File: src/rtl/urt_pkg.sv
// Shared URT link definitions: FSM states, frame bit levels and parity types.
// Used by both the transmitter and the receiver.
package urt_pkg;

   typedef enum logic [2:0] {
      ST_IDLE,
      ST_START,
      ST_DATA,
      ST_PARITY,
      ST_STOP
   } urt_state_e;

   localparam logic START_BIT = 1'b0;
   localparam logic STOP_BIT  = 1'b1;
   localparam int   DATA_BITS = 8;

   localparam logic PAR_EVEN = 1'b0;
   localparam logic PAR_ODD  = 1'b1;

endpackage

File: src/rtl/urt_tx_if.sv
// Parallel request side plus serial line of the URT transmitter.
interface urt_tx_if #(
   parameter int DATA_WIDTH = 8,
   parameter int PRESC_W    = 5
);
   logic [DATA_WIDTH-1:0] P_DATA;
   logic                  Data_Valid;
   logic                  PAR_EN;
   logic                  PAR_TYP;
   logic [PRESC_W-1:0]    Prescale;
   logic                  TX_OUT;
   logic                  Busy;

   modport master (
      output P_DATA, Data_Valid, PAR_EN, PAR_TYP, Prescale,
      input  TX_OUT, Busy
   );

   modport slave (
      input  P_DATA, Data_Valid, PAR_EN, PAR_TYP, Prescale,
      output TX_OUT, Busy
   );
endinterface

File: src/rtl/urt_parity_calc.sv
// Combinational parity generator, shared with the receiver's parity checker.
module urt_parity_calc
   import urt_pkg::*;
#(
   parameter int DATA_WIDTH = 8
) (
   input  logic [DATA_WIDTH-1:0] data,
   input  logic                  par_typ,
   output logic                  par_bit
);
   assign par_bit = (^data) ^ (par_typ == PAR_ODD);
endmodule

File: src/rtl/urt_tx.sv
// URT UART transmitter: start, 8 data bits LSB first, optional parity, stop.
// Define URT_TX_HOLD_EN to add a one-entry holding register for gapless frames.
module urt_tx
   import urt_pkg::*;
#(
   parameter int DATA_WIDTH = 8,
   parameter int PRESC_W    = 5
) (
   input  logic   CLK,
   input  logic   RST,
   urt_tx_if.slave bus
);
   localparam int IDX_W = $clog2(DATA_WIDTH);

   typedef struct packed {
      logic [DATA_WIDTH-1:0] data;
      logic                  par_en;
      logic                  par_typ;
      logic [PRESC_W-1:0]    presc;
   } frame_t;

   urt_state_e         state_q, state_d;
   logic [PRESC_W-1:0] cnt_q, cnt_d, presc_last;
   logic [IDX_W-1:0]   idx_q, idx_d;
   frame_t             frm_q, frm_d, req;
   logic               tx_q, tx_d, busy_q, busy_d;
   logic               accept, bit_end, frame_end, par_bit;
`ifdef URT_TX_HOLD_EN
   frame_t             hold_q, hold_d;
   logic               hold_vld_q, hold_vld_d;
`endif

   assign req        = {bus.P_DATA, bus.PAR_EN, bus.PAR_TYP, bus.Prescale};
   assign accept     = bus.Data_Valid && !busy_q;
   // A prescale of 0 behaves as 1: the bit ends when the counter sits at 0.
   assign presc_last = (frm_q.presc == '0) ? '0 : frm_q.presc - 1'b1;
   assign bit_end    = (cnt_q == presc_last);
   assign frame_end  = (state_q == ST_STOP) && bit_end;

   urt_parity_calc #(.DATA_WIDTH(DATA_WIDTH)) u_par (
      .data    (frm_q.data),
      .par_typ (frm_q.par_typ),
      .par_bit (par_bit)
   );

   always_comb begin
      state_d = state_q;
      cnt_d   = bit_end ? '0 : cnt_q + 1'b1;
      idx_d   = idx_q;
      frm_d   = frm_q;
      tx_d    = tx_q;
      busy_d  = busy_q;
`ifdef URT_TX_HOLD_EN
      hold_d     = hold_q;
      hold_vld_d = hold_vld_q;
      if (accept && state_q != ST_IDLE && !frame_end) begin
         hold_d     = req;
         hold_vld_d = 1'b1;
         busy_d     = 1'b1;
      end
`endif
      case (state_q)
         ST_IDLE: begin
            cnt_d = '0;
            idx_d = '0;
            if (accept) begin
               frm_d   = req;
               state_d = ST_START;
               tx_d    = START_BIT;
`ifndef URT_TX_HOLD_EN
               busy_d  = 1'b1;
`endif
            end
         end
         ST_START: if (bit_end) begin
            state_d = ST_DATA;
            idx_d   = '0;
            tx_d    = frm_q.data[0];
         end
         ST_DATA: if (bit_end) begin
            if (idx_q == IDX_W'(DATA_WIDTH-1)) begin
               if (frm_q.par_en) begin
                  state_d = ST_PARITY;
                  tx_d    = par_bit;
               end else begin
                  state_d = ST_STOP;
                  tx_d    = STOP_BIT;
               end
            end else begin
               idx_d = idx_q + 1'b1;
               tx_d  = frm_q.data[idx_q + 1'b1];
            end
         end
         ST_PARITY: if (bit_end) begin
            state_d = ST_STOP;
            tx_d    = STOP_BIT;
         end
         ST_STOP: if (bit_end) begin
            state_d = ST_IDLE;
            tx_d    = STOP_BIT;
            busy_d  = 1'b0;
`ifdef URT_TX_HOLD_EN
            // Chain straight into the next start bit, no idle cycle.
            if (hold_vld_q) begin
               frm_d      = hold_q;
               hold_vld_d = 1'b0;
               state_d    = ST_START;
               tx_d       = START_BIT;
            end else if (accept) begin
               frm_d   = req;
               state_d = ST_START;
               tx_d    = START_BIT;
            end
`endif
         end
         default: begin
            state_d = ST_IDLE;
            tx_d    = STOP_BIT;
            busy_d  = 1'b0;
         end
      endcase
   end

   always_ff @(posedge CLK) begin
      if (RST) begin
         state_q    <= ST_IDLE;
         cnt_q      <= '0;
         idx_q      <= '0;
         frm_q      <= '0;
         tx_q       <= 1'b1;
         busy_q     <= 1'b0;
`ifdef URT_TX_HOLD_EN
         hold_q     <= '0;
         hold_vld_q <= 1'b0;
`endif
      end else begin
         state_q    <= state_d;
         cnt_q      <= cnt_d;
         idx_q      <= idx_d;
         frm_q      <= frm_d;
         tx_q       <= tx_d;
         busy_q     <= busy_d;
`ifdef URT_TX_HOLD_EN
         hold_q     <= hold_d;
         hold_vld_q <= hold_vld_d;
`endif
      end
   end

   assign bus.TX_OUT = tx_q;
   assign bus.Busy   = busy_q;

endmodule

File: src/flat_wrapper.sv
// flat-port wrapper written by rule: the top's interface ports become plain ports
module urt_tx_flat import urt_pkg::*;
#(
   parameter int DATA_WIDTH = 8,
   parameter int PRESC_W    = 5
)
  (CLK, RST, bus_P_DATA, bus_Data_Valid, bus_PAR_EN, bus_PAR_TYP, bus_Prescale, bus_TX_OUT, bus_Busy);
  urt_tx_if #(.DATA_WIDTH(DATA_WIDTH), .PRESC_W(PRESC_W)) bus_i ();
  input  logic CLK;
  input  logic RST;
  input wire logic [$bits(bus_i.P_DATA)-1:0] bus_P_DATA;
  input wire logic [$bits(bus_i.Data_Valid)-1:0] bus_Data_Valid;
  input wire logic [$bits(bus_i.PAR_EN)-1:0] bus_PAR_EN;
  input wire logic [$bits(bus_i.PAR_TYP)-1:0] bus_PAR_TYP;
  input wire logic [$bits(bus_i.Prescale)-1:0] bus_Prescale;
  output wire logic [$bits(bus_i.TX_OUT)-1:0] bus_TX_OUT;
  output wire logic [$bits(bus_i.Busy)-1:0] bus_Busy;
  assign bus_i.P_DATA = bus_P_DATA;
  assign bus_i.Data_Valid = bus_Data_Valid;
  assign bus_i.PAR_EN = bus_PAR_EN;
  assign bus_i.PAR_TYP = bus_PAR_TYP;
  assign bus_i.Prescale = bus_Prescale;
  assign bus_TX_OUT = bus_i.TX_OUT;
  assign bus_Busy = bus_i.Busy;
  urt_tx #(.DATA_WIDTH(DATA_WIDTH), .PRESC_W(PRESC_W)) u_core (.CLK(CLK), .RST(RST), .bus(bus_i));
endmodule
File: config.mk
export PLATFORM = ihp-sg13g2
export DESIGN_NAME = urt_tx_flat
export DESIGN_NICKNAME = d
export VERILOG_FILES = /design/src/rtl/urt_pkg.sv /design/src/rtl/urt_tx_if.sv /design/src/rtl/urt_parity_calc.sv /design/src/rtl/urt_tx.sv /design/src/flat_wrapper.sv
export SDC_FILE = /design/constraint.sdc
export NUM_CORES = 1
export LEC_CHECK = 0
export ABC_AREA = 1
export ABC_CLOCK_PERIOD_IN_PS = 1100
export BUFFER_PORTS_ARGS = -buffer_cell sg13g2_buf_2
export CORE_MARGIN = 25
export CORE_UTILIZATION = 25
export CTS_CLUSTER_SIZE = 6
export DETAILED_ROUTE_END_ITERATION = 12
export PLACE_DENSITY_LB_ADDON = 0.3
export SLEW_MARGIN = 15
export SYNTH_ARGS = -nofsm -noshare
export SYNTH_HDL_FRONTEND = slang
export SYNTH_HIERARCHICAL = 1
export SYNTH_SLANG_ARGS = --single-unit
File: constraint.sdc
create_clock -name CLK -period 1.1 [get_ports CLK]
set_input_delay 0.22 -clock CLK [delete_from_list [all_inputs] [get_ports CLK]]
set_output_delay 0.22 -clock CLK [all_outputs]
set_load 0.05 [all_outputs]
File: ihp-sg13g2_excerpts/config.mk
# Some lines of ihp-sg13g2/config.mk
# The design's config.mk overrides what is set with ?=.
export DONT_USE_CELLS += \
sg13g2_lgcp_1 \
sg13g2_sighold \
sg13g2_slgcp_1 \
sg13g2_dfrbp_2
export IO_PLACER_V ?= Metal2
export IO_PLACER_H ?= Metal3
export MIN_ROUTING_LAYER    ?= Metal2
export MAX_ROUTING_LAYER    ?= Metal5
File: ihp-sg13g2_excerpts/tech.lef
# Some lines of ihp-sg13g2/lef/sg13g2_tech.lef
LAYER Metal2
  TYPE ROUTING ;
  DIRECTION VERTICAL ;
  PITCH 0.48 ;
  WIDTH 0.20 ;
END Metal2
LAYER Metal3
  TYPE ROUTING ;
  DIRECTION HORIZONTAL ;
  PITCH 0.42 ;
  WIDTH 0.20 ;
END Metal3
LAYER Metal4
  TYPE ROUTING ;
  DIRECTION VERTICAL ;
  PITCH 0.48 ;
  WIDTH 0.20 ;
END Metal4
LAYER Metal5
  TYPE ROUTING ;
  DIRECTION HORIZONTAL ;
  PITCH 0.42 ;
  WIDTH 0.20 ;
END Metal5
# Some lines of ihp-sg13g2/lef/sg13g2_stdcell.lef
SITE CoreSite
  CLASS CORE ;
  SIZE 0.48 BY 3.78 ;
END CoreSite
File: ihp-sg13g2_excerpts/setRC.tcl
# Some lines of ihp-sg13g2/setRC.tcl
# kohm/um and pF/um, for estimates until the routed wires are extracted.
set_layer_rc -layer Metal2 -resistance 2.53519E-03 -capacitance 1.69121E-04
set_layer_rc -layer Metal3 -resistance 1.54329E-03 -capacitance 1.82832E-04
set_layer_rc -layer Metal4 -resistance 6.31424E-04 -capacitance 1.66454E-04
set_layer_rc -layer Metal5 -resistance 6.84051E-04 -capacitance 8.57431E-05
set_wire_rc -signal -resistance 2.07259E-03 -capacitance 1.73072E-04
set_wire_rc -clock -resistance 2.48603E-03 -capacitance 1.44812E-04
File: ihp-sg13g2_excerpts/cells.lib
/* Parts of the Liberty data used for synthesis and timing (excerpt, values as in the source).
   Cells: for some kinds of gate, the type with the most total area after synthesis of the first
   run. Some cells of the worst setup path after layout of the first run are included. Delay tables
   are given for some arcs of that path, cut to the rows and columns near its slews and loads.
   Further tables are examples, with their first few index points only. Other cells, attributes and
   tables are omitted. */
/* ihp-sg13g2/lib/sg13g2_stdcell_typ_1p20V_25C.lib */
library (sg13g2_stdcell_typ_1p20V_25C) {
  delay_model : table_lookup;
  capacitive_load_unit (1,pf);
  leakage_power_unit : "1pW";
  time_unit : "1ns";
  voltage_unit : "1V";
  nom_temperature : 25;
  nom_voltage : 1.2;
  operating_conditions (sg13g2_stdcell_typ_1p20V_25C) {
    process : 1;
    temperature : 25;
    voltage : 1.2;
  }
  power_lut_template (POWER_7x7ds1) {
    variable_1 : input_transition_time;
    variable_2 : total_output_net_capacitance;
  }
  lu_table_template (TIMING_DELAY_7x7ds1) {
    variable_1 : input_net_transition;
    variable_2 : total_output_net_capacitance;
  }
  power_lut_template (passive_POWER_7x1ds1) {
    variable_1 : input_transition_time;
  }
  cell (sg13g2_a21oi_1) {
    area : 9.072;
    cell_leakage_power : 114.477;
    pin (Y) {
      direction : "output";
      function : "!((A1*A2)+B1)";
      max_capacitance : 0.3;
      internal_power () {
        related_pin : "B1";
        rise_power (POWER_7x7ds1) {
          index_1 ("0.0186, 0.0966, 0.174");
          index_2 ("0.001, 0.0234, 0.039");
          values ( \
            "0.00220478, 0.00264468, 0.0026041", \
            "0.00214634, 0.00240001, 0.00244723", \
            "0.00229774, 0.00232475, 0.00238325" \
          );
        }
      }
    }
    pin (A1) {
      direction : "input";
      capacitance : 0.00301392;
    }
    pin (A2) {
      direction : "input";
      capacitance : 0.00304949;
    }
    pin (B1) {
      direction : "input";
      capacitance : 0.00287829;
    }
  }
  cell (sg13g2_buf_1) {
    area : 7.2576;
    pin (X) {
      direction : "output";
      function : "A";
      max_capacitance : 0.3;
      timing () {
        related_pin : "A";
        timing_sense : positive_unate;
        timing_type : combinational;
        cell_fall (TIMING_DELAY_7x7ds1) {
          index_1 ("0.0966, 0.174, 0.3294");
          index_2 ("0.001, 0.0234");
          values ( \
            "0.0854813, 0.142136", \
            "0.105421, 0.163464", \
            "0.132725, 0.194589" \
          );
        }
      }
    }
    pin (A) {
      direction : "input";
      capacitance : 0.00226339;
    }
  }
  cell (sg13g2_dfrbpq_1) {
    area : 48.9888;
    cell_leakage_power : 510.516;
    pin (Q) {
      direction : "output";
      function : "IQ";
      max_capacitance : 0.3;
    }
    pin (CLK) {
      direction : "input";
      capacitance : 0.00276968;
      internal_power () {
        rise_power (passive_POWER_7x1ds1) {
          index_1 ("0.0186, 0.0966, 0.174");
          values ( \
            "0.0110468, 0.0106605, 0.0106869" \
          );
        }
      }
    }
    pin (D) {
      direction : "input";
      capacitance : 0.00141962;
    }
    pin (RESET_B) {
      direction : "input";
      capacitance : 0.00508666;
    }
    ff (IQ,IQN) {
      clear : "RESET_B'";
      clocked_on : "CLK";
      next_state : "D";
    }
  }
  cell (sg13g2_dfrbpq_2) {
    area : 50.8032;
    pin (Q) {
      direction : "output";
      function : "IQ";
      max_capacitance : 0.6;
      timing () {
        related_pin : "CLK";
        timing_sense : non_unate;
        timing_type : rising_edge;
        cell_fall (TIMING_DELAY_7x7ds1) {
          index_1 ("0.0186, 0.0966");
          index_2 ("0.001, 0.0468");
          values ( \
            "0.166796, 0.229169", \
            "0.204373, 0.266674" \
          );
        }
      }
    }
    pin (CLK) {
      direction : "input";
      capacitance : 0.00277906;
    }
    pin (D) {
      direction : "input";
      capacitance : 0.00142328;
    }
    pin (RESET_B) {
      direction : "input";
      capacitance : 0.00513072;
    }
    ff (IQ,IQN) {
      clear : "RESET_B'";
      clocked_on : "CLK";
      next_state : "D";
    }
  }
  cell (sg13g2_inv_1) {
    area : 5.4432;
    cell_leakage_power : 63.0032;
    pin (Y) {
      direction : "output";
      function : "!(A)";
      max_capacitance : 0.3;
    }
    pin (A) {
      direction : "input";
      capacitance : 0.00286745;
    }
  }
  cell (sg13g2_nand2_1) {
    area : 7.2576;
    cell_leakage_power : 81.2456;
    pin (Y) {
      direction : "output";
      function : "!(A*B)";
      max_capacitance : 0.3;
    }
    pin (A) {
      direction : "input";
      capacitance : 0.00288593;
    }
    pin (B) {
      direction : "input";
      capacitance : 0.00297812;
    }
  }
  cell (sg13g2_nand2_2) {
    area : 10.8864;
    pin (Y) {
      direction : "output";
      function : "!(A*B)";
      max_capacitance : 0.6;
      timing () {
        related_pin : "A";
        timing_sense : negative_unate;
        timing_type : combinational;
        cell_fall (TIMING_DELAY_7x7ds1) {
          index_1 ("0.0186, 0.0966");
          index_2 ("0.001, 0.0468");
          values ( \
            "0.027759, 0.128487", \
            "0.0486642, 0.169885" \
          );
        }
      }
      timing () {
        related_pin : "B";
        timing_sense : negative_unate;
        timing_type : combinational;
        cell_rise (TIMING_DELAY_7x7ds1) {
          index_1 ("0.0186, 0.0966");
          index_2 ("0.001, 0.0468, 0.078");
          values ( \
            "0.0246127, 0.0903247, 0.133784", \
            "0.0487727, 0.133504, 0.17829" \
          );
        }
      }
    }
    pin (A) {
      direction : "input";
      capacitance : 0.00559162;
    }
    pin (B) {
      direction : "input";
      capacitance : 0.00571313;
    }
  }
  cell (sg13g2_nor3_2) {
    area : 16.3296;
    pin (Y) {
      direction : "output";
      function : "!(A+B+C)";
      max_capacitance : 0.6;
      timing () {
        related_pin : "C";
        timing_sense : negative_unate;
        timing_type : combinational;
        cell_rise (TIMING_DELAY_7x7ds1) {
          index_1 ("0.0186, 0.0966, 0.174");
          index_2 ("0.001, 0.0468");
          values ( \
            "0.0462979, 0.253526", \
            "0.0695274, 0.282839", \
            "0.0837911, 0.313448" \
          );
        }
      }
    }
    pin (A) {
      direction : "input";
      capacitance : 0.00575969;
    }
    pin (B) {
      direction : "input";
      capacitance : 0.0057518;
    }
    pin (C) {
      direction : "input";
      capacitance : 0.00557185;
    }
  }
  cell (sg13g2_o21ai_1) {
    area : 9.072;
    cell_leakage_power : 126.64;
    pin (Y) {
      direction : "output";
      function : "!((A1+A2)*B1)";
      max_capacitance : 0.3;
    }
    pin (A1) {
      direction : "input";
      capacitance : 0.00337155;
    }
    pin (A2) {
      direction : "input";
      capacitance : 0.0033406;
    }
    pin (B1) {
      direction : "input";
      capacitance : 0.00320963;
    }
  }
}
* Word level (Yosys, flattened, before mapping) *
Cells that the tools add are included.

storage, ports and cells
  flip-flop bits (word level) = 28

cells by class
  add/sub/neg operators = 3
  magnitude comparators = 1
  equal/unequal tests = 14
  muxes and demuxes = 24
  bitwise logic cells = 2
  reduce and logical (&&, ||, !) cells = 14

operators with widths
  cell                                                         count
  two-way mux 3 bit                                            9
  one-hot mux 3 bit (5 select lines)                           1
  inequality test 2 x 1 -> 1 bit (second input constant)       7
  two-way mux 1 bit                                            9
  one-hot mux 3 bit (3 select lines)                           1
  AND reduction 4 bit                                          2
  XOR reduction 8 bit                                          1
  == test 3 x 2 -> 1 bit (second input constant)               2
  == test 3 bit (second input constant)                        2
  AND reduction 6 bit                                          1
  OR reduction 3 bit                                           2
  adder 5 x 1 -> 5 bit (second input constant)                 1
  == test 5 bit                                                1
  logical NOT 5 bit                                            1
  two-way mux 5 bit                                            1
  subtractor 5 x 1 -> 5 bit (second input constant)            1
  less-than comparator 3 x 4 -> 1 bit (second input constant)  1
  one-hot mux 1 bit (4 select lines)                           1
  adder 3 x 1 -> 3 bit (second input constant)                 1
  binary-select mux 1 bit (select 3 bit)                       1
  == test 3 x 1 -> 1 bit (second input constant)               1
  logical NOT 3 bit                                            1
  one-hot mux 1 bit (3 select lines)                           1
  AND reduction 3 bit                                          1
  8 further kinds                                              8

* Longest topological paths before layout *
Gate-level depths: netlist of the first run.

  depth after elaboration = 6
  gate-level depth with buffers = 14

* Modules after synthesis *
Netlist of the first run, hierarchy kept.

modules (own cells, without submodules)
  module           instances  cells an instance  area each (um^2)  seq. area each (um^2)
  urt_tx           1          198                2786.9            1371.7
  urt_parity_calc  1          17                 185.1             0.0

* Worst setup path after synthesis of the first run *
OpenSTA, ideal clock, no wires.

  path type = register to register
  start = reg u_core/frm_q[0] (netlist name)
  end = reg u_core.state_q[1]
  setup time = 0.120 ns
  arrival = 1.070 ns
  path slack = -0.089 ns
  stages on the path, launching flop included = 11
  buffers on the path = 0
  clock period less this slack = 1.189 ns
  cells stage by stage = dfrbpq_1 -> nor2_2 -> nand4_1 -> nand2_1 -> xnor2_1 -> nor2b_2 -> nand3_1 -> nand2_2 -> nand3_1 -> nand2_1 -> nor2b_2

between the ends
  longest elaborated chain between the ends = 5
  elaborated cells between the ends (all ways) = 9

RTL lines
  element                                                                RTL line       source
  start, declared                                                        urt_tx.sv:25   frame_t frm_q, frm_d, req;
  start signal, assigned                                                 urt_tx.sv:140  frm_q <= frm_d;
  subtractor 5 x 1 -> 5 bit / logical NOT 5 bit (equally long branches)  urt_tx.sv:36   assign presc_last = (frm_q.presc == '0) ? '0 : frm_q.presc - 1'b1;
  two-way mux 5 bit *                                                    urt_tx.sv:36
  == test 5 bit *                                                        urt_tx.sv:37   assign bit_end = (cnt_q == presc_last);
  inequality test 2 x 1 -> 1 bit (no line)                               -
  AND reduction 6 bit (no line) *                                        -
  end signal, assigned                                                   urt_tx.sv:137  state_q <= state_d;
  end, declared                                                          urt_tx.sv:22   urt_state_e state_q, state_d;

Mark *: on every way between the ends. The rest lies on a longest branch, timed or not.
A chain may end at the register's enable or synchronous reset.

* Worst setup path after layout of the first run *
  start = reg u_core/frm_q[0] (netlist name)
  end = reg u_core.cnt_q[2]

between the ends
  longest elaborated chain between the ends = 4
  elaborated cells between the ends (all ways) = 5

RTL lines
  element                                                                RTL line       source
  subtractor 5 x 1 -> 5 bit / logical NOT 5 bit (equally long branches)  urt_tx.sv:36
  two-way mux 5 bit *                                                    urt_tx.sv:36
  == test 5 bit *                                                        urt_tx.sv:37
  OR reduction 3 bit (no line) *                                         -
  end signal, assigned                                                   urt_tx.sv:138  cnt_q <= cnt_d;
  end, declared                                                          urt_tx.sv:23   logic [PRESC_W-1:0] cnt_q, cnt_d, presc_last;

Marks and branches as above.

* Cells and area after synthesis of the first run, for the excerpt's cell types *
instances and area
  cell                           count  area (um^2)
  dfrbpq_1                       28     1371.7
  a21oi_1                        26     235.9
  o21ai_1                        23     208.7
  nand2_1                        28     203.2
  inv_1                          33     179.6
  nand2_2                        9      98.0
  buf_1                          5      36.3
  types not in the excerpt (15)  63     638.6
  total                          215    2971.9

* Worst setup path after layout of the first run, arc by arc *
Extracted parasitics: loads include the wires, and delays are computed at the effective capacitance, not at the whole load.

launch
  path type = register to register
  clock arrival at the launching flip-flop = 0.1962 ns

arcs
  cell      timing arc  edge in and out  input wire delay (ns)  input transition (ns)  fanout  load capacitance (pF)  cell delay (ns)
  dfrbpq_2  CLK to Q    rise to fall     0.0000                 0.0509                 2       0.0111                 0.1961
  nor2_2    A to Y      fall to rise     0.0001                 0.0305                 5       0.0163                 0.0894
  nand4_1   A to Y      rise to fall     0.0001                 0.0831                 3       0.0106                 0.1577
  nand2_1   A to Y      fall to rise     0.0001                 0.1511                 2       0.0086                 0.0858
  buf_1     A to X      rise to rise     0.0001                 0.0668                 1       0.0067                 0.0869
  nand2_2   A to Y      rise to fall     0.0000                 0.0375                 1       0.0074                 0.0476
  nand2_2   B to Y      fall to rise     0.0001                 0.0423                 1       0.0080                 0.0429
  nor2_2    A to Y      rise to fall     0.0001                 0.0360                 2       0.0123                 0.0447
  nand2_2   B to Y      fall to rise     0.0002                 0.0399                 3       0.0159                 0.0542
  buf_1     A to X      rise to rise     0.0000                 0.0472                 1       0.0039                 0.0703
  nand3_1   A to Y      rise to fall     0.0000                 0.0265                 4       0.0127                 0.1184
  buf_1     A to X      fall to fall     0.0001                 0.1353                 1       0.0069                 0.1106
  nor3_2    C to Y      fall to rise     0.0000                 0.0340                 1       0.0065                 0.0760

end of the path
  arrival = 1.3779 ns
  required time = 1.1694 ns
  path slack = -0.2085 ns

==> impl_metrics.tcl, run 1 <==
set metrics [dict create \
    status "finished, violations left" \
    violations "setup timing" \
    taps 0 \
    powerDensity_nw_per_um2 1140 \
    coreArea_um2 11500 \
    critPathKind "flop to flop" \
    p_leak_uw 0.491 \
    worstHoldPathType "input port to flop" \
    p_total_uw 4270 \
    antenna_cells 0 \
    maxSlewHeadroom_pct 92.6 \
    worstPathCellList "nor2_2, nand4_1, nand2_1, buf_1, nand2_2, nand2_2, nor2_2, nand2_2, buf_1, nand3_1, buf_1, nor3_2" \
    fmax_mhz 764 \
    cts.path.max_buffers 2 \
    wl_mm 5.28 \
    syn-instance-count 215 \
    clock_sinks 28 \
    synth_area_um2 2970 \
    dr.pass1.iters 4 \
    finalWeightedCongestion 0.462 \
    cpLargestDelayFamily "simple AND/OR/NAND/NOR gates" \
    yosysUniqueCellTypes 22 \
    setup-tns-final_ps -2100 \
    nets 316 \
    skew_ps 5.17 \
    seq_area_um2 1380 \
    drv_fanout 0 \
    clockRootBuffer "buf_4" \
    critPathMaxStageDelay_ps 200 \
    seq_area_frac_synth_pct 46.2 \
    ios 20 \
    clk_latency_ps 200 \
    antenna_found_initial 0 \
    vias 1502 \
    area_delta_synth_final_pct 25.9 \
    worst_pin_slew_ps 185 \
    cap_violations 0 \
    avgViaCountPerCell 5.02 \
    grt_pass1_wl_mm 8.50 \
    cp.arrival_ps 1380 \
    ys_ff_latch 28 \
    start_kind "flop" \
    timing.final.ws_setup_ps -209 \
    synth_largest_area_cell "dfrbpq_1" \
    slew_viol_final 0 \
    min_period_ps 1310 \
    grt_max_degree 9 \
    die_area_um2 25300 \
    multiInputGateArea_um2 1440 \
    rsz0062_at_grt "yes" \
    place_hpwl_mm 4.17 \
    whs_ps 178 \
    synth_area_leaders "dfrbpq_1 (46%), a21oi_1 (7.9%), o21ai_1 (7.0%)" \
    hold_violations 0 \
    ant_nets 0 \
    grt_pass1_vias 1517 \
    cts.clk_slew.worst_paths_ps 60 \
    finalSetupViolCount 13 \
    critPathSlowestCell "dfrbpq_2" \
    cts_made_buffers 5 \
    drive_gt1_share_pct 20.4 \
    path_max_fanout 5 \
    worstSetupEndpointType "flop" \
    num_rows 28 \
    die_h_um 159 \
    critPathBufInv 3 \
    start_util_pct 25.9 \
    timing.final.crit_share_pct 119 \
    synth_top_cell_area_share_pct 46.2 \
    n_fill_cell 802 \
    critical_path_required_ps 1170 \
    drt_iter0_markers 86 \
    io_buffers 19 \
    hold_buffers 0 \
    cts_max_level 2 \
    wl_per_cell_um 17.7 \
    grtUsageTotal_pct 2.88 \
    die_width_um 159 \
    postSynthAreaPerCell_um2 13.8 \
    drc 0 \
    globalRouteOverflowTotal 0 \
    yosys_warnings 5 \
    vdd_drop_max_mv 8.71 \
    cts_tree "done" \
]
## worst paths after layout
check	slack, ps	startpoint	depth (start not counted)	end
worst max register to register	-210	u_core/frm_q[0]	12	u_core/cnt_q[2]
worst max-delay path	-210	u_core/frm_q[0]	12	u_core/cnt_q[2]
worst min-delay path	180	RST	2	u_core/bus.Busy
worst min register to register	320	u_core/bus.Busy	2	u_core/bus.Busy
## cell usage in the layout (no fill, tap or decap), types with 7 or more instances in the layout
cell and instances:
tiehi 28, a21oi_1 25, inv_1 32, nand3_1 10
o21ai_1 23, buf_2 23, nor2_1 13, buf_1 32
xnor2_1 9, dfrbpq_1 25, nand2_1 23, buf_4 7
nand2_2 14
## kinds of logic after synthesis
family                 Yosys count  share of synthesized area, %
AO/OA/AOI/OAI                   51                          15.8
XOR/XNOR                        12                          5.86
buffers and inverters           38                          7.27
flip-flops                      28                          46.2
other                            1                         0.244
AND/OR/NAND/NOR                 85                          24.7
## worst reg2reg max path, stage by stage (launching register included)
cell and delay, ps:
dfrbpq_2 200, nor2_2 90, nand4_1 160, nand2_1 90, buf_1 90, nand2_2 50
nand2_2 40, nor2_2 40, nand2_2 50, buf_1 70, nand3_1 120, buf_1 110
nor3_2 80
## Yosys cell counts
master	n
nand2b_1	1
a221oi_1	1
xor2_1	3
nor2b_1	2
a22oi_1	1
nor2_2	1
o21ai_1	23
nand2_2	9
nor2_1	17
dfrbpq_1	28
nor2b_2	3
nand3_1	10
buf_1	5
nand2_1	28
or2_1	1
tiehi	1
a21oi_1	26
inv_1	33
xnor2_1	9
nand4_1	5
nand2b_2	1
nor3_1	7
## flip-flops by register name, summed over array words and instances (netlist names)
register           cells
u_core/frm_q          15
u_core/cnt_q           5
u_core/idx_q           3
u_core/state_q         3
u_core/bus.Busy        1
u_core/bus.TX_OUT      1
## power breakdown
part           switching (uW)  internal [uW]
Clock                     232            199
Combinational            1050            819
Sequential                157           1810
## cell type report
class,instances,share of cell area [%]
Tie cell,28,5.43
Clock buffer,8,2.52
Multi-Input combinational cell,148,38.4
Timing Repair Buffer,54,12.0
Sequential cell,28,36.8
Inverter,33,4.85
## metrics by stage
stage,worst slack [ps],std cells,cell area (um2),util [%]
2_1_floorplan,-79.7,242,3180,-
3_3_place_gp,-157,281,3520,30.6
3_5_place_dp,-189,281,3520,30.6
4_1_cts,-175,297,3700,32.2
5_1_grt,-353,299,3740,32.6
6_report,-209,299,3740,32.6
## per-layer routing
metal	GRT usage [%]	routed length [um]	up-vias
Metal5	0	0	-
Metal4	0	18	0
Metal3	4.67	2240	10
Metal1	-	-	863
Metal2	7.14	3020	629
## repair_timing
| item | 4_1_cts | 5_1_grt |
|---|---|---|
| setup buffers | 8 | 2 |
| gates resized for setup | 7 | 7 |
| endpoints found under the setup margin | 13 | 27 |
| pin swaps | 4 | 2 |
Note: power is estimated with default switching activity, not from simulation.
==> run 2: changes to the inputs <==
- SYNTH_HIERARCHICAL: 1 -> not set
==> impl_metrics.tcl, run 2 <==
set metrics [dict create \
    largest-register "u_core.frm_q" \
    timing.final.ws_setup_ps -159 \
    min_period_ps 1260 \
    r2r-end "u_core.state_q[2]" \
    globalRouteOverflowTotal 0 \
    drv_fanout 0 \
    clk_latency_ps 200 \
    start_kind "flop" \
    synth_largest_area_cell "dfrbpq_1" \
    r2r_start "u_core.frm_q[0]" \
    n_fill_cell 795 \
    cp-startpoint "u_core.frm_q[0]" \
    clockRootBuffer "buf_4" \
    clock_sinks 28 \
    powerDensity_nw_per_um2 1190 \
    reg2reg_depth 13 \
    die_h_um 159 \
    drt_iter0_markers 50 \
    area_delta_synth_final_pct 29.8 \
    avgViaCountPerCell 4.90 \
    cts_tree "done" \
    vdd_drop_max_mv 16.0 \
    syn-instance-count 211 \
    cp_num_cells 13 \
    largest_reg_flops 15 \
    finalWeightedCongestion 0.475 \
    maxSlewHeadroom_pct 92.0 \
    wl_per_cell_um 18.1 \
    net-switching-power_uw 1600 \
    grt_pass1_wl_mm 8.76 \
    cp.arrival_ps 1350 \
    seq_area_um2 1380 \
    yosys_warnings 1 \
    yosysUniqueCellTypes 25 \
    critPathBufInv 1 \
    whs_ps 145 \
    critPathSlowestCell "dfrbpq_2" \
    cpLargestDelayFamily "simple AND/OR/NAND/NOR gates" \
    p_leak_uw 0.484 \
    worstHoldPathType "input port to flop" \
    finalSetupViolCount 13 \
    yosysMostFrequentCell "inv_1" \
    ios 20 \
    final_cell_mix "buf_1 (45), inv_1 (30), tiehi (28)" \
    antenna_found_initial 0 \
    dr.pass1.iters 4 \
    worstPathCellList "nor2_2, buf_1, xnor2_1, nand2_1, nand2_1, nor2b_1, nand2_1, nor3_2, nor2_2, nand2_2, nand2_2, nand2_2, nor2b_2" \
    critPathMaxStageDelay_ps 190 \
    coreArea_um2 11500 \
    nets 327 \
    hold_buffers 0 \
    antenna_cells 0 \
    hold_violations 0 \
    critPathKind "flop to flop" \
    finalNonFillerCells 310 \
    grt_pass1_vias 1557 \
    seq_area_frac_synth_pct 45.9 \
    io_buffers 19 \
    switching_share_pct 34.6 \
    slew_viol_final 0 \
    ant_nets 0 \
    dp_cells 298 \
    cts.path.max_buffers 2 \
    worst_pin_slew_ps 200 \
    final_common_cell "buf_1" \
    yosys_most_used_dff "dfrbpq_1" \
    pre_cts_slack_ps -173 \
    cts_max_level 2 \
    wl_mm 5.61 \
    grt_max_degree 9 \
    vias 1520 \
    grtUsageTotal_pct 3.07 \
    worstHoldStart "RST" \
    synth_area_leaders "dfrbpq_1 (46%), a21oi_1 (6.7%), o21ai_1 (6.7%)" \
    power.share.clock_pct 9.3 \
    skew_ps 6.72 \
    r2r_slack_ps -160 \
    fmax_mhz 795 \
    postSynthAreaPerCell_um2 14.2 \
    synth_top_cell_area_share_pct 45.9 \
    p_int_uw 3030 \
    comb_power_share_pct 47.9 \
    crit_end "u_core.state_q[2]" \
    critical_path_required_ps 1190 \
    multiInputGateArea_um2 1400 \
    cts_made_buffers 5 \
    start_util_pct 26.0 \
    timing.final.crit_share_pct 114 \
    synth_commonest_cells "inv_1 (32), dfrbpq_1 (28), nand2_1 (24)" \
    ys_ff_latch 28 \
    violations "setup timing" \
    drive_gt1_share_pct 21.6 \
    pwr-share-seq_pct 42.8 \
    status "finished, violations left" \
    place_hpwl_mm 4.42 \
    num_rows 28 \
    rsz0062_at_grt "yes" \
    synth_area_um2 2990 \
    reg_top3 "u_core.frm_q (15), u_core.cnt_q (5)" \
    cap_violations 0 \
    die_area_um2 25400 \
    die_width_um 159 \
    path_max_fanout 5 \
    taps 0 \
    worstSetupEndpointType "flop" \
    drc 0 \
    cts.clk_slew.worst_paths_ps 60 \
]
==> run 2: cell types whose count changed in the layout (fill, tap and decap cells not counted), moves of 2 or more <==
cell / change
nor2_1: -5
inv_2: +3
nand2_2: -3
nand4_1: -2
xnor2_1: +3
a21oi_1: -4
buf_1: +13
nand3_1: +7
buf_8: +2
inv_1: -2
==> run 2: repair_timing <==
action,CTS,global route
pin swaps,9,7
setup endpoints to repair,24,27
gates resized for setup,15,3
setup buffers,4,0
==> run 2: kinds of logic after synthesis <==
kind of cell              count (synthesis)  synth area share (%)
AOI/OAI and AO/OA                        47                  14.7
xor gates and xnor gates                 14                  6.80
buffers and inverters                    40                  8.68
DFF                                      28                  45.9
other                                     1                 0.243
and+or+nand+nor                          81                  23.7
==> run 2: worst min-delay path by stage <==
| stage | end | slack [ps] | depth (start not counted) |
|---|---|---|---|
| final | u_core.state_q[0] | 140 | 2 |
| after global routing | u_core.state_q[0] | 120 | 2 |
| after CTS | u_core.state_q[0] | 130 | 2 |
| after detailed placement | u_core.frm_q[8] | 310 | 2 |
| after global placement | u_core.bus.Busy | 310 | 2 |
| after floorplan | u_core.cnt_q[0] | 270 | 1 |
==> run 2: final cells by class <==
type,count,area share [%]
inverter,35,5.42
clock buffer,8,2.43
sequential,28,35.5
tie,28,5.24
timing repair buffer,69,15.2
multi-input combinational,142,36.2
==> run 2: stage by stage <==
step | setup TNS (ps) | utilization, % | cell area [um2] | power, uW
after floorplan | -836 | - | 3190 | 3380
after global routing | -3420 | 33.8 | 3880 | 4960
after global placement | -1210 | 32.0 | 3680 | 4030
after CTS | -1380 | 33.7 | 3870 | 4640
after detailed placement | -1250 | 32.0 | 3680 | 4050
final | -1490 | 33.8 | 3880 | 4640
==> run 2: per-layer routing <==
metal / global-route usage, % / routed length [um]
Metal2: 7.05 / 3010
Metal3: 5.40 / 2550
Metal4: 0 / 59
Metal5: 0 / 0
==> run 2: power by group through the flow <==
| stage | Sequential (uW) | Combinational (uW) | Clock (uW) |
|---|---|---|---|
| final | 1980 | 2220 | 430 |
| after global routing | 2010 | 2460 | 490 |
| after CTS | 1980 | 2200 | 453 |
| after detailed placement | 2000 | 2050 | 0 |
| after global placement | 1990 | 2040 | 0 |
| after floorplan | 2030 | 1360 | 0 |
==> run 2: worst reg2reg max path, stage by stage (launching register included) <==
cell and delay, ps:
dfrbpq_2 190, nor2_2 70, buf_1 80, xnor2_1 90
nand2_1 70, nand2_1 60, nor2b_1 120, nand2_1 70
nor3_2 110, nor2_2 50, nand2_2 60, nand2_2 60
nand2_2 30, nor2b_2 90
==> run 3: changes to the inputs <==
- CORE_ASPECT_RATIO: not set -> 2
==> impl_metrics.tcl, run 3 (synthesized netlist as in run 2, its figures left out) <==
set metrics [dict create \
    status "finished, violations left" \
    violations "setup timing" \
    worstHoldPathType "input port to flop" \
    dr.pass1.iters 4 \
    cp.arrival_ps 1350 \
    wl_per_cell_um 19.3 \
    path_max_fanout 5 \
    reg_top3 "u_core.frm_q (15), u_core.cnt_q (5)" \
    reg2reg_depth 13 \
    wl_mm 6.02 \
    rsz0062_at_grt "yes" \
    area_delta_synth_final_pct 34.6 \
    cts_made_buffers 5 \
    p_int_uw 3300 \
    num_rows 40 \
    cts_max_level 2 \
    critPathBufInv 1 \
    grt_pass1_wl_mm 9.79 \
    die_width_um 127 \
    switching_share_pct 34.0 \
    grt_pass1_vias 1556 \
    cpLargestDelayFamily "simple AND/OR/NAND/NOR gates" \
    worstPathCellList "nor2_2, nand4_1, buf_2, nand2_2, xnor2_1, nor2b_2, nand2_2, nand2_2, nand2_2, nand2_2, nand2_2, nand2_2, nor2b_2" \
    comb_power_share_pct 47.5 \
    n_fill_cell 827 \
    drt_iter0_markers 51 \
    p_leak_uw 0.481 \
    clockRootBuffer "buf_8" \
    grtUsageTotal_pct 3.44 \
    critPathMaxStageDelay_ps 180 \
    die_h_um 205 \
    worstSetupEndpointType "flop" \
    drc 0 \
    drive_gt1_share_pct 25.3 \
    vias 1518 \
    timing.final.ws_setup_ps -215 \
    r2r_slack_ps -210 \
    final_cell_mix "buf_1 (42), inv_1 (30), tiehi (28)" \
    io_buffers 19 \
    cpMostUsedCell "nand2_2" \
    clock_sinks 28 \
    pwr-share-seq_pct 40.1 \
    cts_tree "done" \
    finalSetupViolCount 13 \
    globalRouteOverflowTotal 0 \
    antenna_found_initial 0 \
    maxSlewHeadroom_pct 91.2 \
    avgViaCountPerCell 4.87 \
    whs_path_depth 2 \
    place_hpwl_mm 4.85 \
    start_util_pct 25.7 \
    critPathKind "flop to flop" \
    nets 329 \
    skew_ps 3.36 \
    min_to "u_core.bus.Busy" \
    cts.path.max_buffers 2 \
    worstHoldStart "RST" \
    taps 0 \
    start_kind "flop" \
    largest_reg_flops 15 \
    critPathSlowestCell "dfrbpq_1" \
    clk_latency_ps 150 \
    ant_nets 0 \
    antenna_cells 0 \
    powerDensity_nw_per_um2 1240 \
    slew_viol_final 0 \
    min_period_ps 1310 \
    timing.final.crit_share_pct 120 \
    drv_fanout 0 \
    coreArea_um2 11600 \
    critical_path_required_ps 1130 \
    power.share.clock_pct 12.4 \
    die_area_um2 26100 \
    r2r-end "u_core.state_q[2]" \
    worst_pin_slew_ps 221 \
    cap_violations 0 \
    final_common_cell "buf_1" \
    hold_buffers 0 \
    fmax_mhz 761 \
    cts.clk_slew.worst_paths_ps 30 \
    finalWeightedCongestion 0.474 \
    ios 20 \
    r2r_start "u_core.frm_q[1]" \
    largest-register "u_core.frm_q" \
    final_util_pct 34.7 \
    net-switching-power_uw 1700 \
    vdd_drop_max_mv 12.1 \
    setup-tns-final_ps -2130 \
    hold_violations 0 \
    whs_ps 209 \
    grt_max_degree 9 \
]
run 3: metrics by stage:
step                      power, uW  instances  area (um2)  worst slack, ps
after floorplan                3380        238        3190             -175
after global placement         4110        298        3730             -153
after detailed placement       4140        298        3730             -181
after CTS                      4940        311        3970             -180
after global routing           5380        312        4030             -347
final                          5010        312        4030             -215
run 3: repair_timing:
item | CTS | global route
gates resized for setup | 16 | 12
setup endpoints to repair | 26 | 28
pin swaps | 6 | 5
setup buffers | 5 | 1
run 3: metal layers:
layer / share of wire, % / routed length [um] / track usage (%) / vias up
Metal4: 2.0 / 123 / 0.124 / 0
Metal1: - / - / - / 880
Metal3: 33 / 1960 / 4.08 / 24
Metal2: 65 / 3930 / 10.2 / 614
Metal5: 0 / 0 / 0 / -
run 3: worst register-to-register path: cells and delay by family (launching register included):
family,cells,stage delay [ps]
buffers and inverters,1,120
xor gates and xnor gates,1,100
and+or+nand+nor,11,820
DFF,1,180
run 3: worst max path at each step:
stage | startpoint | slack, ps | to | cells past startpoint
3_3_place_gp | u_core.frm_q[4] | -150 | u_core.state_q[2] | 13
5_1_grt | u_core.frm_q[1] | -350 | u_core.idx_q[1] | 11
3_5_place_dp | u_core.frm_q[4] | -180 | u_core.idx_q[1] | 11
6_report | u_core.frm_q[1] | -210 | u_core.state_q[2] | 13
2_1_floorplan | u_core.frm_q[0] | -170 | u_core.state_q[2] | 12
4_1_cts | u_core.frm_q[1] | -180 | u_core.idx_q[1] | 11
run 3: final cells by class:
class,count,area (um2),area share (%)
repair buffers,71,662,16.4
flip-flops and latches,28,1380,34.3
tie cells,28,203,5.05
inverters,35,210,5.23
multi-input cells,142,1430,35.5
clock buffers,8,140,3.47
run 3: power groups by stage:
stage          sequential, uW  clock (uW)  combinational, uW
2_1_floorplan            2030           0               1360
3_3_place_gp             2000           0               2110
3_5_place_dp             2010           0               2130
4_1_cts                  2000         651               2290
5_1_grt                  2030         686               2660
6_report                 2010         623               2380
